File: src/rtl/fifo_wr_arbiter.sv
// Round-robin arbiter sharing one registered FIFO write port among NREQ valid/ready requesters.
// Define FIFO_WR_ARB_STATS_EN to add saturating wr_count / stall_count statistics outputs.
module fifo_wr_arbiter #(
    parameter int NREQ       = 4,
    parameter int FIFO_WIDTH = 16,
    parameter int MAX_BURST  = 4
) (
    input  logic                       clk,
    input  logic                       rst,
    input  logic [NREQ-1:0]            req,
    input  logic [NREQ*FIFO_WIDTH-1:0] req_data,
    output logic [NREQ-1:0]            accept,
    output logic [NREQ-1:0]            gnt,
    output logic                       fifo_wr_en,
    output logic [FIFO_WIDTH-1:0]      fifo_data_in,
    input  logic                       fifo_full,
    input  logic                       fifo_almostfull,
    input  logic                       fifo_wr_ack,
    input  logic                       fifo_overflow,
    output logic                       ovf_err,
    output logic                       busy
`ifdef FIFO_WR_ARB_STATS_EN
    ,
    output logic [15:0]                wr_count,
    output logic [15:0]                stall_count
`endif
);

    localparam int IDX_W = (NREQ > 1) ? $clog2(NREQ) : 1;

    typedef enum logic [1:0] {IDLE, GRANT, DRAIN} state_t;

    state_t                 state, state_nxt;
    logic [IDX_W-1:0]       owner;
    logic [IDX_W-1:0]       rr_ptr;
    logic [IDX_W-1:0]       sel;
    logic                   sel_vld;
    logic [3:0]             burst_cnt;
    logic                   can_write;
    logic                   take;
    logic                   last_word;
    logic [FIFO_WIDTH-1:0]  owner_data;

    // Search from rr_ptr upward with wrap; iterating downward lets the nearest hit win.
    always_comb begin
        int idx;
        idx     = 0;
        sel     = '0;
        sel_vld = 1'b0;
        for (int k = NREQ - 1; k >= 0; k--) begin
            idx = int'(rr_ptr) + k;
            if (idx >= NREQ) idx = idx - NREQ;
            if (req[idx]) begin
                sel     = IDX_W'(idx);
                sel_vld = 1'b1;
            end
        end
    end

    // The second term accounts for a write already registered but not yet seen by the FIFO.
    assign can_write  = !fifo_full && !(fifo_wr_en && fifo_almostfull);
    assign take       = (state == GRANT) && req[owner] && can_write && !rst;
    assign last_word  = (burst_cnt == 4'(MAX_BURST - 1));
    assign owner_data = req_data[int'(owner)*FIFO_WIDTH +: FIFO_WIDTH];
    assign busy       = (state != IDLE);

    always_comb begin
        accept        = '0;
        accept[owner] = take;
    end

    always_comb begin
        state_nxt = state;
        case (state)
            IDLE:    if (sel_vld) state_nxt = GRANT;
            GRANT:   if ((take && last_word) || !req[owner]) state_nxt = DRAIN;
            DRAIN:   state_nxt = IDLE;
            default: state_nxt = IDLE;
        endcase
    end

    always_ff @(posedge clk) begin
        if (rst) state <= IDLE;
        else     state <= state_nxt;
    end

    always_ff @(posedge clk) begin
        if (rst) begin
            gnt          <= '0;
            owner        <= '0;
            rr_ptr       <= '0;
            burst_cnt    <= '0;
            fifo_wr_en   <= 1'b0;
            fifo_data_in <= '0;
            ovf_err      <= 1'b0;
        end else begin
            ovf_err    <= ovf_err | fifo_overflow;
            fifo_wr_en <= take;
            if (take) begin
                fifo_data_in <= owner_data;
                burst_cnt    <= burst_cnt + 4'd1;
            end
            case (state)
                IDLE: begin
                    if (sel_vld) begin
                        owner     <= sel;
                        gnt       <= {{(NREQ-1){1'b0}}, 1'b1} << sel;
                        burst_cnt <= '0;
                    end
                end
                DRAIN: begin
                    gnt <= '0;
                    if (int'(owner) == NREQ - 1) rr_ptr <= '0;
                    else                         rr_ptr <= owner + 1'b1;
                end
                default: ;
            endcase
        end
    end

`ifdef FIFO_WR_ARB_STATS_EN
    // Stall means the owner has a word ready but the FIFO cannot take it.
    always_ff @(posedge clk) begin
        if (rst) begin
            wr_count    <= '0;
            stall_count <= '0;
        end else begin
            if (fifo_wr_ack && wr_count != 16'hFFFF)
                wr_count <= wr_count + 16'd1;
            if (state == GRANT && req[owner] && !can_write && stall_count != 16'hFFFF)
                stall_count <= stall_count + 16'd1;
        end
    end
`endif

endmodule

File: config.mk
export PLATFORM = ihp-sg13g2
export DESIGN_NAME = fifo_wr_arbiter
export DESIGN_NICKNAME = d
export VERILOG_FILES = /design/src/rtl/fifo_wr_arbiter.sv
export SDC_FILE = /design/constraint.sdc
export NUM_CORES = 1
export LEC_CHECK = 0
export ABC_CLOCK_PERIOD_IN_PS = 1100
export BUFFER_PORTS_ARGS = -buffer_cell sg13g2_buf_4
export CORE_MARGIN = 22
export CORE_UTILIZATION = 35
export DETAILED_ROUTE_END_ITERATION = 12
export GPL_ROUTABILITY_DRIVEN = 0
export SETUP_SLACK_MARGIN = 0.2
export SLEW_MARGIN = 20
export SYNTH_ARGS = -nofsm -noshare
export SYNTH_HDL_FRONTEND = slang
export SYNTH_SLANG_ARGS = --single-unit
File: constraint.sdc
create_clock -name clk -period 1.1 [get_ports clk]
set_input_delay 0.055 -clock clk [delete_from_list [all_inputs] [get_ports clk]]
set_output_delay 0.055 -clock clk [all_outputs]
set_load 0.01 [all_outputs]
# Word-level counts from Yosys, hierarchy flattened
# Cells that the tools add are included.
# word_totals
reg_bits,32
input_bits,74
output_inout_bits,27
elab_cells,92
# classes
add_sub_neg,9
magnitude_cmp,10
n_eq_ne,6
n_shift,2
muxes,37
bitwise_logic,2
reduce_logical,18
# ops
cell,count
"32-bit by 4-bit < comparator with 1-bit output, second input constant",4
32-bit 2-to-1 mux,4
64-bit by 7-bit variable part select with 16-bit output,1
4-bit 2-to-1 mux,4
1-bit 2-to-1 mux,14
2-bit 2-to-1 mux,7
"3-bit by 3-bit subtractor with 4-bit output, second input constant",3
1-bit binary-select mux with 2-bit select,5
"3-bit >= comparator, second input constant",3
4-bit case mux with 2 select lines,1
1-bit logical AND,7
"2-bit by 2-bit adder with 3-bit output, second input constant",2
2-bit AND reduction,3
"4-bit by 1-bit adder with 4-bit output, second input constant",1
4-bit AND,1
"2-bit by 1-bit equality test with 1-bit output, second input constant",2
"4-bit by 2-bit equality test with 1-bit output, second input constant",1
1-bit logical NOT,4
2-bit case mux with 2 select lines,1
2-bit nonzero test,2
"1-bit by 2-bit << shifter with 4-bit output, first input constant",1
"2-bit by 3-bit subtractor with 4-bit output, second input constant",1
"2-bit by 1-bit adder with 3-bit output, second input constant",1
"2-bit by 3-bit >= comparator with 1-bit output, second input constant",1
10 further kinds,10

# Longest topological paths before layout
# Gate-level depths: netlist of the first run.
# depth
word_depth,13
mapped_depth,7
ltp_nobuf,4

# Worst setup path after synthesis of the first run
# No wires, ideal clock.
# synth_path
kind,reg-to-reg
startpoint,register owner[0]
endpoint,register fifo_data_in[0]
arrival_time_ns,0.966
t_required_ns,0.982
slack_ns,0.016
path_stages_with_launch,8
n_path_buf,3
period_less_slack_ns,1.084
cell_sequence,dfrbpq_1 > buf_8 > mux2_1 > nand3_1 > a21o_1 > buf_4 > buf_16 > mux2_1
# synth_via
elab_chain_len,5
word_cells_on_any_way,6
classes_between,shift: 1; mux: 2; reduce/logical: 3
# synth_lines
element,line,rtl
start: declaration,34,logic [IDX_W-1:0] owner;
start signal: assignment,106,owner <= sel;
"parallel branches: the longest is 5 deep, another holds 64-bit by 7-bit variable part select with 16-bit output",--,
end signal: assignment,100,fifo_data_in <= owner_data;
end: declaration,15,"output logic [FIFO_WIDTH-1:0] fifo_data_in,"
# Several ways; the timed one is not identified. The select of a mux whose other input is x is not followed.
# A chain may end at the register's enable or synchronous reset.

# Worst setup path after layout of the first run
# layout_path
startpoint,register state[0]
endpoint,register state[1]
# layout_via
elab_chain_len,8
word_cells_on_any_way,11
classes_between,eq/ne: 3; mux: 1; reduce/logical: 7
# layout_lines
element,line,rtl
start: declaration,33,"state_t state, state_nxt;"
start signal: assignment,84,else state <= state_nxt;
2-bit by 1-bit equality test with 1-bit output,"62, 74",
1-bit logical AND (3 in series),62,assign take = (state == GRANT) && req[owner] && can_write && !rst;
1-bit logical AND,76,GRANT: if ((take && last_word) || !req[owner]) state_nxt = DRAIN;
1-bit logical OR,76,
2-bit by 1-bit inequality test with 1-bit output (no line),--,
2-bit AND reduction (no line),--,
# Parallel ways exist; a longest one is shown, timed or not.

==> out/metrics.cfg, run 1 <==
[route]
dr.first_iter.drc_count = 109
routed_wl_um = 9180
ant_nets = 0
wl_per_cell_um = 25.1
num_vias = 1815
drc_errors = 0
viasPerCell = 4.96
dr.pass1.iters = 4

[worst_setup_path]
crit_fanout = 2
reg2reg_to = state[1]
cp-startpoint = state[0]
cp.required_ps = 1210
worstRegToRegCells = 13
cp-end-kind = flop
arrival_ps = 1380
endpoint = state[1]
crit_type = flop to flop
r2r_start = state[0]
regToRegSetupSlack_ps = -170
start_kind = flop

[clock_network]
cts_tree = built
htree_levels = 3
numCtsBuffers = 9
cts_sinks = 32
clk_pin_slew_ps = 40
clock_latency_ps = 230
cts_root_buf = buf_4
clockBufferDepth = 2

[sta]
tightest_slew_ps = 212
fmax_mhz = 786
setup_slack_ps = -173
final.period_utilization = 1.16
hold_viol_final = 0
skew_ps = 6.45
tns_ps = -837
hold_ws_ps = 165
max_slew_margin = 0.916
drv_fanout = 0
slew_violations = 0
period_needed_ps = 1270
rsz0062_at_grt = yes
setup_violations = 8

[die]
io_pins = 101
die_y_um = 147
die_area_mm2 = 0.0216
rows = 27
core_mm2 = 0.0105
num_tap_cells = 0
die_w_um = 147
start_util = 0.353

[place]
dpl_cell_area_mm2 = 0.00541
placedCellCount = 329
preCtsSetupSlack_ps = -7.28
dpl.hpwl_um = 7570
io_buffers = 99

[power]
ir_drop_mv = 6.35
p_seq_frac = 0.572
switching_share = 0.184
p_switching_mw = 0.543
power_frac_comb = 0.238
p_leak_nw = 334
powerDensity_mw_per_mm2 = 499
clkPwrFrac = 0.190
p_int_mw = 2.42
p_total_mw = 2.96

[synthesis]
synthTopCellsByCount = dfrbpq_1 (32), mux2_1 (22), nor2b_1 (21)
yosys.area.top_type = dfrbpq_1
synth_ff_type = dfrbpq_1
synth-seq-area-share = 0.424
syn-instance-count = 186
synth_comb_area_leader = multiplexers
muxShareOfSynthArea = 0.273
synth-xor-area-share = 0.00392
netlist_area_mm2 = 0.00370
ys_types = 28
synth.most_common_cell = dfrbpq_1
yosysTopAreaCellShare = 0.424
yosys_warnings = 1
synth-compound-area-share = 0.0593
ys_ff_latch = 32
avgSynthCellArea_um2 = 19.9
synth_area_leaders = dfrbpq_1 (42%), mux4_1 (16%), mux2_1 (11%), nor2b_1 (5.1%), buf_16 (2.5%)
synthSimpleGateAreaFrac = 0.171

[global_route]
busiest_layer = Metal2
grt_max_degree = 9
use_metal3 = 0.0853
grt_pass1_wl_um = 13500
track_usage = 0.0591
use_metal2 = 0.160
grt_overflow_total = 0
use_metal4 = 0
antenna_found_initial = 0
first_global_vias = 2000

[run_status]
outcome = finished, violations left
violations = setup timing

[run]
max-cap-violations = 0

[final_layout]
finish.utilization = 0.566
fin_cells = 366
syn_to_final_growth_pct = 60.3
fin_area_mm2 = 0.00593
n_fill_cell = 563
diodes = 0
finalNetCount = 442
drive_gt1_frac = 0.418

[worst_hold_path]
hold_path.class = input pin to flop

==> worst max-delay path, stage by stage (launching register included) <==
cell and delay, ps:
dfrbpq_1 190, nor2b_2 110, buf_1 80, buf_1 70
buf_1 70, buf_1 70, buf_1 60, buf_2 70
buf_2 70, buf_2 70, buf_2 60, buf_2 70
buf_2 70, and3_1 110
==> layout make-up <==
class	count	area (um^2)	area share
tie cells	32	232	0.0392
multi-input cells	130	1940	0.327
inverters	11	63.5	0.0107
clock buffers	9	131	0.0220
flip-flops and latches	32	1570	0.265
repair buffers	152	1990	0.335
==> registers in the layout, indices dropped and copies added, names as in the netlist <==
signal and count:
ovf_err 1, fifo_wr_en 1, rr_ptr 2, burst_cnt 4, gnt 4, owner 2, fifo_data_in 16, state 2
==> cells in the final DEF (no fill, tap or decap), types with 2 or more instances in the layout <==
master / count
nor2b_2: 2
dfrbpq_1: 29
inv_2: 2
a21oi_1: 5
nor3_2: 4
nand4_1: 4
mux2_1: 22
buf_1: 25
or3_1: 2
nand2b_1: 4
dfrbpq_2: 3
or4_1: 2
tiehi: 32
nand2_1: 6
mux4_1: 16
nor2_1: 8
and2_1: 5
nand3_1: 8
o21ai_1: 8
inv_1: 9
a21o_1: 3
nor2b_1: 19
buf_8: 5
buf_2: 21
buf_4: 108
a21oi_2: 4
==> cell families (layout without fill, tap and decap cells) <==
group | count (synthesis) | after routing
simple gates | 69 | 69
flops | 32 | 32
buf+inv | 23 | 172
compound gates | 22 | 22
other cells | 1 | 32
xor+xnor | 1 | 1
mux | 38 | 38
==> layer usage <==
layer / vias to the layer above / share of wire / wire (um)
Metal5: - / 0.00098 / 9
Metal4: 2 / 0.0064 / 59
Metal3: 17 / 0.41 / 3760
Metal2: 759 / 0.58 / 5340
Metal1: 1037 / - / -
==> power by group through the flow <==
stage	registers (mW)	clock network, mW	logic (mW)
after floorplan	1.71	0	0.338
after global placement	1.70	0	0.600
after detailed placement	1.71	0	0.604
after CTS	1.69	0.580	0.656
after global routing	1.70	0.626	0.756
final	1.69	0.562	0.705
==> timing repair <==
| action | in CTS | in global routing |
|---|---|---|
| resized for setup | 18 | 25 |
| hold endpoints to repair | 1 | 0 |
| endpoints found under the setup margin | 34 | 36 |
| setup buffers | 18 | 9 |
| pin swaps | 5 | 8 |
| hold buffers | 1 | 0 |
==> worst min-delay path by stage <==
| stage | from | end | slack [ps] | cells past startpoint |
|---|---|---|---|---|
| floorplan | fifo_overflow | ovf_err | 160 | 2 |
| global placement | fifo_overflow | ovf_err | 240 | 3 |
| detailed placement | fifo_overflow | ovf_err | 230 | 3 |
| CTS | rst | burst_cnt[3] | 160 | 4 |
| global route | rst | burst_cnt[2] | 160 | 4 |
| finish | rst | burst_cnt[3] | 170 | 4 |
(Power assumes the default switching activity.)
==> inputs of run 2 (changes only) <==
--- a/config.mk
+++ b/config.mk
@@ -8,7 +8,7 @@
 export ABC_CLOCK_PERIOD_IN_PS = 1100
 export BUFFER_PORTS_ARGS = -buffer_cell sg13g2_buf_4
 export CORE_MARGIN = 22
-export CORE_UTILIZATION = 35
+export CORE_UTILIZATION = 30
 export DETAILED_ROUTE_END_ITERATION = 12
 export GPL_ROUTABILITY_DRIVEN = 0
 export SETUP_SLACK_MARGIN = 0.2
==> run 2 against run 1 <==
The flow still finishes with violations (setup timing). Wire length rose by 2.8%. Sequential share of layout area barely moved. Maximum frequency rose by 6.9%. Largest cell class unchanged.
==> out/metrics.cfg, run 2 (synthesis results as in run 1) <==
[run_status]
outcome = finished, violations left  ; unchanged
violations = setup timing  ; unchanged

[final_layout]
syn_to_final_growth_pct = 60.5  ; was 60.3%
max_flop_register = fifo_data_in  ; unchanged
layout_common_cells = buf_4 (108), tiehi (32), dfrbpq_1 (29)  ; unchanged
final_common_cell = buf_4  ; unchanged
largestRegisters = fifo_data_in (16), burst_cnt (4), gnt (4)  ; unchanged
drive_gt1_frac = 0.408  ; was 0.418
n_fill_cell = 705  ; was 563
finish.utilization = 0.489  ; was 0.566
largest_reg_flops = 16  ; unchanged
diodes = 0  ; unchanged
finalNetCount = 436  ; was 442

[route]
dr.pass1.iters = 4  ; unchanged
drc_errors = 0  ; unchanged
dr.first_iter.drc_count = 72  ; was 109
viasPerCell = 5.11  ; was 4.96
routed_wl_um = 9440  ; was 9180 um
ant_nets = 0  ; unchanged
num_vias = 1838  ; was 1815
wl_per_cell_um = 26.2  ; was 25.1 um

[clock_network]
numCtsBuffers = 9  ; unchanged
clock_latency_ps = 220  ; was 230 ps
clockBufferDepth = 2  ; unchanged
cts_tree = built  ; unchanged
htree_levels = 3  ; unchanged
clk_pin_slew_ps = 40  ; about the same
cts_sinks = 32  ; unchanged
cts_root_buf = buf_4  ; unchanged

[place]
io_buffers = 99  ; unchanged
dpl.hpwl_um = 7830  ; was 7570 um
preCtsSetupSlack_ps = -3.97  ; was -7.28 ps

[worst_setup_path]
arrival_ps = 1140  ; was 1380 ps
crit_type = flop to primary output  ; was flop to flop
crit_fanout = 4  ; was 2
start_kind = flop  ; unchanged
cp.required_ps = 1040  ; was 1210 ps
cp-end-kind = primary output  ; was flop

[run]
max-cap-violations = 0  ; unchanged

[die]
die_w_um = 155  ; was 147 um
rows = 29  ; was 27
die_area_mm2 = 0.0240  ; was 0.0216 mm^2
core_mm2 = 0.0122  ; was 0.0105 mm^2
die_y_um = 155  ; was 147 um
io_pins = 101  ; unchanged
start_util = 0.304  ; was 0.353
num_tap_cells = 0  ; unchanged

[power]
p_total_mw = 2.94  ; was 2.96 mW
p_leak_nw = 436  ; was 334 nW
ir_drop_mv = 6.51  ; was 6.35 mV
powerDensity_mw_per_mm2 = 495  ; was 499 mW/mm^2

[sta]
rsz0062_at_grt = yes  ; unchanged
final.period_utilization = 1.08  ; was 1.16
drv_fanout = 0  ; unchanged
tns_ps = -452  ; was -837 ps
tightest_slew_ps = 241  ; was 212 ps
period_needed_ps = 1190  ; was 1270 ps
max_slew_margin = 0.904  ; was 0.916
hold_viol_final = 0  ; unchanged
fmax_mhz = 840  ; was 786 MHz
slew_violations = 0  ; unchanged
setup_violations = 13  ; was 8
setup_slack_ps = -91.0  ; was -173 ps
skew_ps = 4.40  ; was 6.45 ps

[global_route]
antenna_found_initial = 0  ; unchanged
grt_max_degree = 9  ; unchanged
track_usage = 0.0538  ; was 0.0591
grt_overflow_total = 0  ; unchanged
first_global_vias = 1973  ; was 2000
grt_pass1_wl_um = 13800  ; was 13500 um

[worst_hold_path]
hold_path.class = input pin to flop  ; unchanged

## run 2: critical path: stages (launching register included)
cell and delay (ps):
dfrbpq_1 190, nor2b_2 130, nand3_1 100, a21o_2 200
buf_8 90, nor3_2 80, buf_4 120
## run 2: what timing repair did
action,CTS,global route
endpoints found under the setup margin,33,36
setup buffers,10,14
pin swaps,3,13
hold endpoints to repair,0,1
gates resized for setup,18,16
hold buffers,0,1
## run 2: worst paths after layout
kind | startpoint | end | slack, ps | cells past startpoint
worst max register to register | state[0] | burst_cnt[1] | -40 | 9
worst max-delay path | state[0] | accept[3] | -90 | 6
worst min-delay path | rst | fifo_data_in[13] | 100 | 3
worst min register to register | gnt[1] | gnt[1] | 290 | 2
## run 2: per-layer routing
layer / vias up / global-route usage / wire length [um]
Metal1: 1028 / - / -
Metal2: 797 / 0.147 / 5640
Metal3: 13 / 0.0772 / 3710
Metal4: 0 / 0 / 93
Metal5: - / 0 / 0
## run 2: final cells by class
type | count | area (um^2) | area share
Clock buffer | 9 | 131 | 0.0220
Inverter | 11 | 65.3 | 0.0110
Sequential cell | 32 | 1570 | 0.265
Timing Repair Buffer | 146 | 1990 | 0.335
Multi-Input combinational cell | 130 | 1950 | 0.328
Tie cell | 32 | 232 | 0.0391
## run 2: through the flow
| stage | area, um^2 | hold slack (ps) | instances |
|---|---|---|---|
| 3_5_place_dp | 5430 | 240 | 326 |
| 5_1_grt | 5940 | 98.7 | 360 |
| 3_3_place_gp | 5430 | 239 | 326 |
| 2_1_floorplan | 3960 | 163 | 217 |
| 4_1_cts | 5730 | 4.40 | 345 |
| 6_report | 5940 | 102 | 360 |
## run 2: power breakdown
group | internal [mW] | switching, mW | total (mW)
Clock | 0.298 | 0.270 | 0.569
Sequential | 1.66 | 0.0254 | 1.69
Combinational | 0.434 | 0.249 | 0.683
Total | 2.40 | 0.544 | 2.94
==> inputs of run 3 (changes only) <==
--- a/config.mk
+++ b/config.mk
@@ -12,6 +12,7 @@
 export DETAILED_ROUTE_END_ITERATION = 12
 export GPL_ROUTABILITY_DRIVEN = 0
 export SETUP_SLACK_MARGIN = 0.2
+export SKIP_LAST_GASP = 1
 export SLEW_MARGIN = 20
 export SYNTH_ARGS = -nofsm -noshare
 export SYNTH_HDL_FRONTEND = slang
==> run 3 against run 2 <==
The run still ends with setup timing unresolved. First-iteration DRC count is 1.4% lower. Worst setup slack hardly changed. Sequential cell count stayed put. Global-route usage hardly changed. Critical path type unchanged. Combinational power is 1% lower. Via count is 0.33% higher. Wire length hardly changed. Register-to-register slack worse by 20 ps. Hold slack better by 1.4 ps. Utilization is 0.13 points lower. Clock power hardly changed. Critical path depth stayed put.
==> out/metrics.cfg, run 3 (synthesis results as in run 1) <==
[run_status]
outcome = finished, violations left  ; unchanged
violations = setup timing  ; unchanged

[power]
ir_drop_mv = 6.51  ; about the same
powerDensity_mw_per_mm2 = 495  ; about the same
p_leak_nw = 437  ; was 436 nW

[place]
io_buffers = 99  ; unchanged
dpl.hpwl_um = 7830  ; unchanged
preCtsSetupSlack_ps = -3.97  ; unchanged

[worst_setup_path]
worst_path_largest_cell_delay_ps = 200  ; about the same
crit_type = flop to primary output  ; unchanged
cp.required_ps = 1040  ; about the same
cp-end-kind = primary output  ; unchanged
start_kind = flop  ; unchanged
arrival_ps = 1140  ; about the same
crit_fanout = 4  ; unchanged
slowest_stage = a21o_2  ; unchanged
cp_cell_sequence = nor2b_2 -> nand3_1 -> a21o_2 -> buf_8 -> nor3_2 -> buf_4  ; unchanged

[sta]
slew_violations = 0  ; unchanged
hold_viol_final = 0  ; unchanged
tns_ps = -476  ; was -452 ps
tightest_slew_ps = 241  ; unchanged
rsz0062_at_grt = yes  ; unchanged
setup_violations = 12  ; was 13
final.period_utilization = 1.08  ; about the same
fmax_mhz = 840  ; about the same
setup_slack_ps = -90.9  ; was -91.0 ps
hold_ws_ps = 103  ; was 102 ps
period_needed_ps = 1190  ; about the same
max_slew_margin = 0.904  ; unchanged
skew_ps = 4.40  ; about the same
drv_fanout = 0  ; unchanged

[final_layout]
layout_common_cells = buf_4 (109), tiehi (32), dfrbpq_1 (29)  ; was buf_4 (108), tiehi (32), dfrbpq_1 (29)
largest_reg_flops = 16  ; unchanged
syn_to_final_growth_pct = 60.1  ; was 60.5%
diodes = 0  ; unchanged
largestRegisters = fifo_data_in (16), burst_cnt (4), gnt (4)  ; unchanged
n_fill_cell = 708  ; was 705
final_common_cell = buf_4  ; unchanged
max_flop_register = fifo_data_in  ; unchanged
drive_gt1_frac = 0.403  ; was 0.408
finalNetCount = 436  ; unchanged

[global_route]
first_global_vias = 1970  ; was 1973
grt_max_degree = 9  ; unchanged
track_usage = 0.0538  ; about the same
grt_pass1_wl_um = 13800  ; about the same
grt_overflow_total = 0  ; unchanged
antenna_found_initial = 0  ; unchanged

[clock_network]
cts_sinks = 32  ; unchanged
clockBufferDepth = 2  ; unchanged
cts_root_buf = buf_4  ; unchanged
cts_tree = built  ; unchanged
clk_pin_slew_ps = 40  ; about the same
numCtsBuffers = 9  ; unchanged
htree_levels = 3  ; unchanged
clock_latency_ps = 220  ; about the same

[route]
ant_nets = 0  ; unchanged
viasPerCell = 5.12  ; was 5.11
num_vias = 1844  ; was 1838
wl_per_cell_um = 26.2  ; about the same
routed_wl_um = 9440  ; about the same
drc_errors = 0  ; unchanged
dr.pass1.iters = 4  ; unchanged
dr.first_iter.drc_count = 71  ; was 72

[die]
die_w_um = 155  ; unchanged
start_util = 0.304  ; unchanged
die_area_mm2 = 0.0240  ; unchanged
io_pins = 101  ; unchanged
die_y_um = 155  ; unchanged
core_mm2 = 0.0122  ; unchanged
num_tap_cells = 0  ; unchanged
rows = 29  ; unchanged

[run]
max-cap-violations = 0  ; unchanged

[worst_hold_path]
hold_path.class = input pin to flop  ; unchanged

-- run 3: cell type report --
type                            count  area, um^2  area share
Timing Repair Buffer              146        1980       0.334
Multi-Input combinational cell    130        1950       0.328
Sequential cell                    32        1570       0.266
Tie cell                           32         232      0.0392
Clock buffer                        9         131      0.0221
Inverter                           11        63.5      0.0107
-- run 3: path summary, 6_finish.rpt --
kind / cells past startpoint / slack (ps) / startpoint / end
setup / recovery: 6 / -90 / state[0] / accept[3]
hold / removal: 3 / 100 / rst / fifo_data_in[13]
setup reg to reg: 9 / -60 / state[0] / burst_cnt[2]
hold reg to reg: 2 / 290 / gnt[1] / gnt[1]
-- run 3: stage by stage --
| stage | cell area [um^2] | power, mW | utilization | cells |
|---|---|---|---|---|
| after global routing | 5920 | 3.06 | 0.487 | 360 |
| after floorplan | 3960 | 2.05 | - | 217 |
| after global placement | 5430 | 2.31 | 0.447 | 326 |
| final | 5920 | 2.93 | 0.487 | 360 |
| after CTS | 5730 | 2.91 | 0.471 | 345 |
| after detailed placement | 5430 | 2.32 | 0.447 | 326 |
-- run 3: power by group --
group          internal [mW]  switching [mW]  total (mW)
registers               1.66          0.0254        1.69
logic                  0.428           0.246       0.674
clock network          0.298           0.270       0.569
total                   2.39           0.542        2.93
-- run 3: critical path, delay by kind of cell, from the launching register on --
| family | cells | cell delay (ps) |
|---|---|---|
| AND/OR/NAND/NOR | 3 | 310 |
| buffers and inverters | 2 | 210 |
| flip-flops | 1 | 190 |
| AO/OA/AOI/OAI | 1 | 200 |
-- run 3: repair_timing --
action / in CTS / in global routing
setup endpoints to repair: 33 / 36
endpoints found under the hold margin: 0 / 1
gates resized for setup: 17 / 14
setup buffers: 10 / 14
hold buffers: 0 / 1
pin swaps: 3 / 13
-- run 3: per-layer routing --
| metal | global-route usage | wire length [um] | vias to the layer above |
|---|---|---|---|
| Metal5 | 0 | 0 | - |
| Metal3 | 0.0770 | 3720 | 16 |
| Metal4 | 0 | 95 | 0 |
| Metal1 | - | - | 1028 |
| Metal2 | 0.147 | 5620 | 800 |
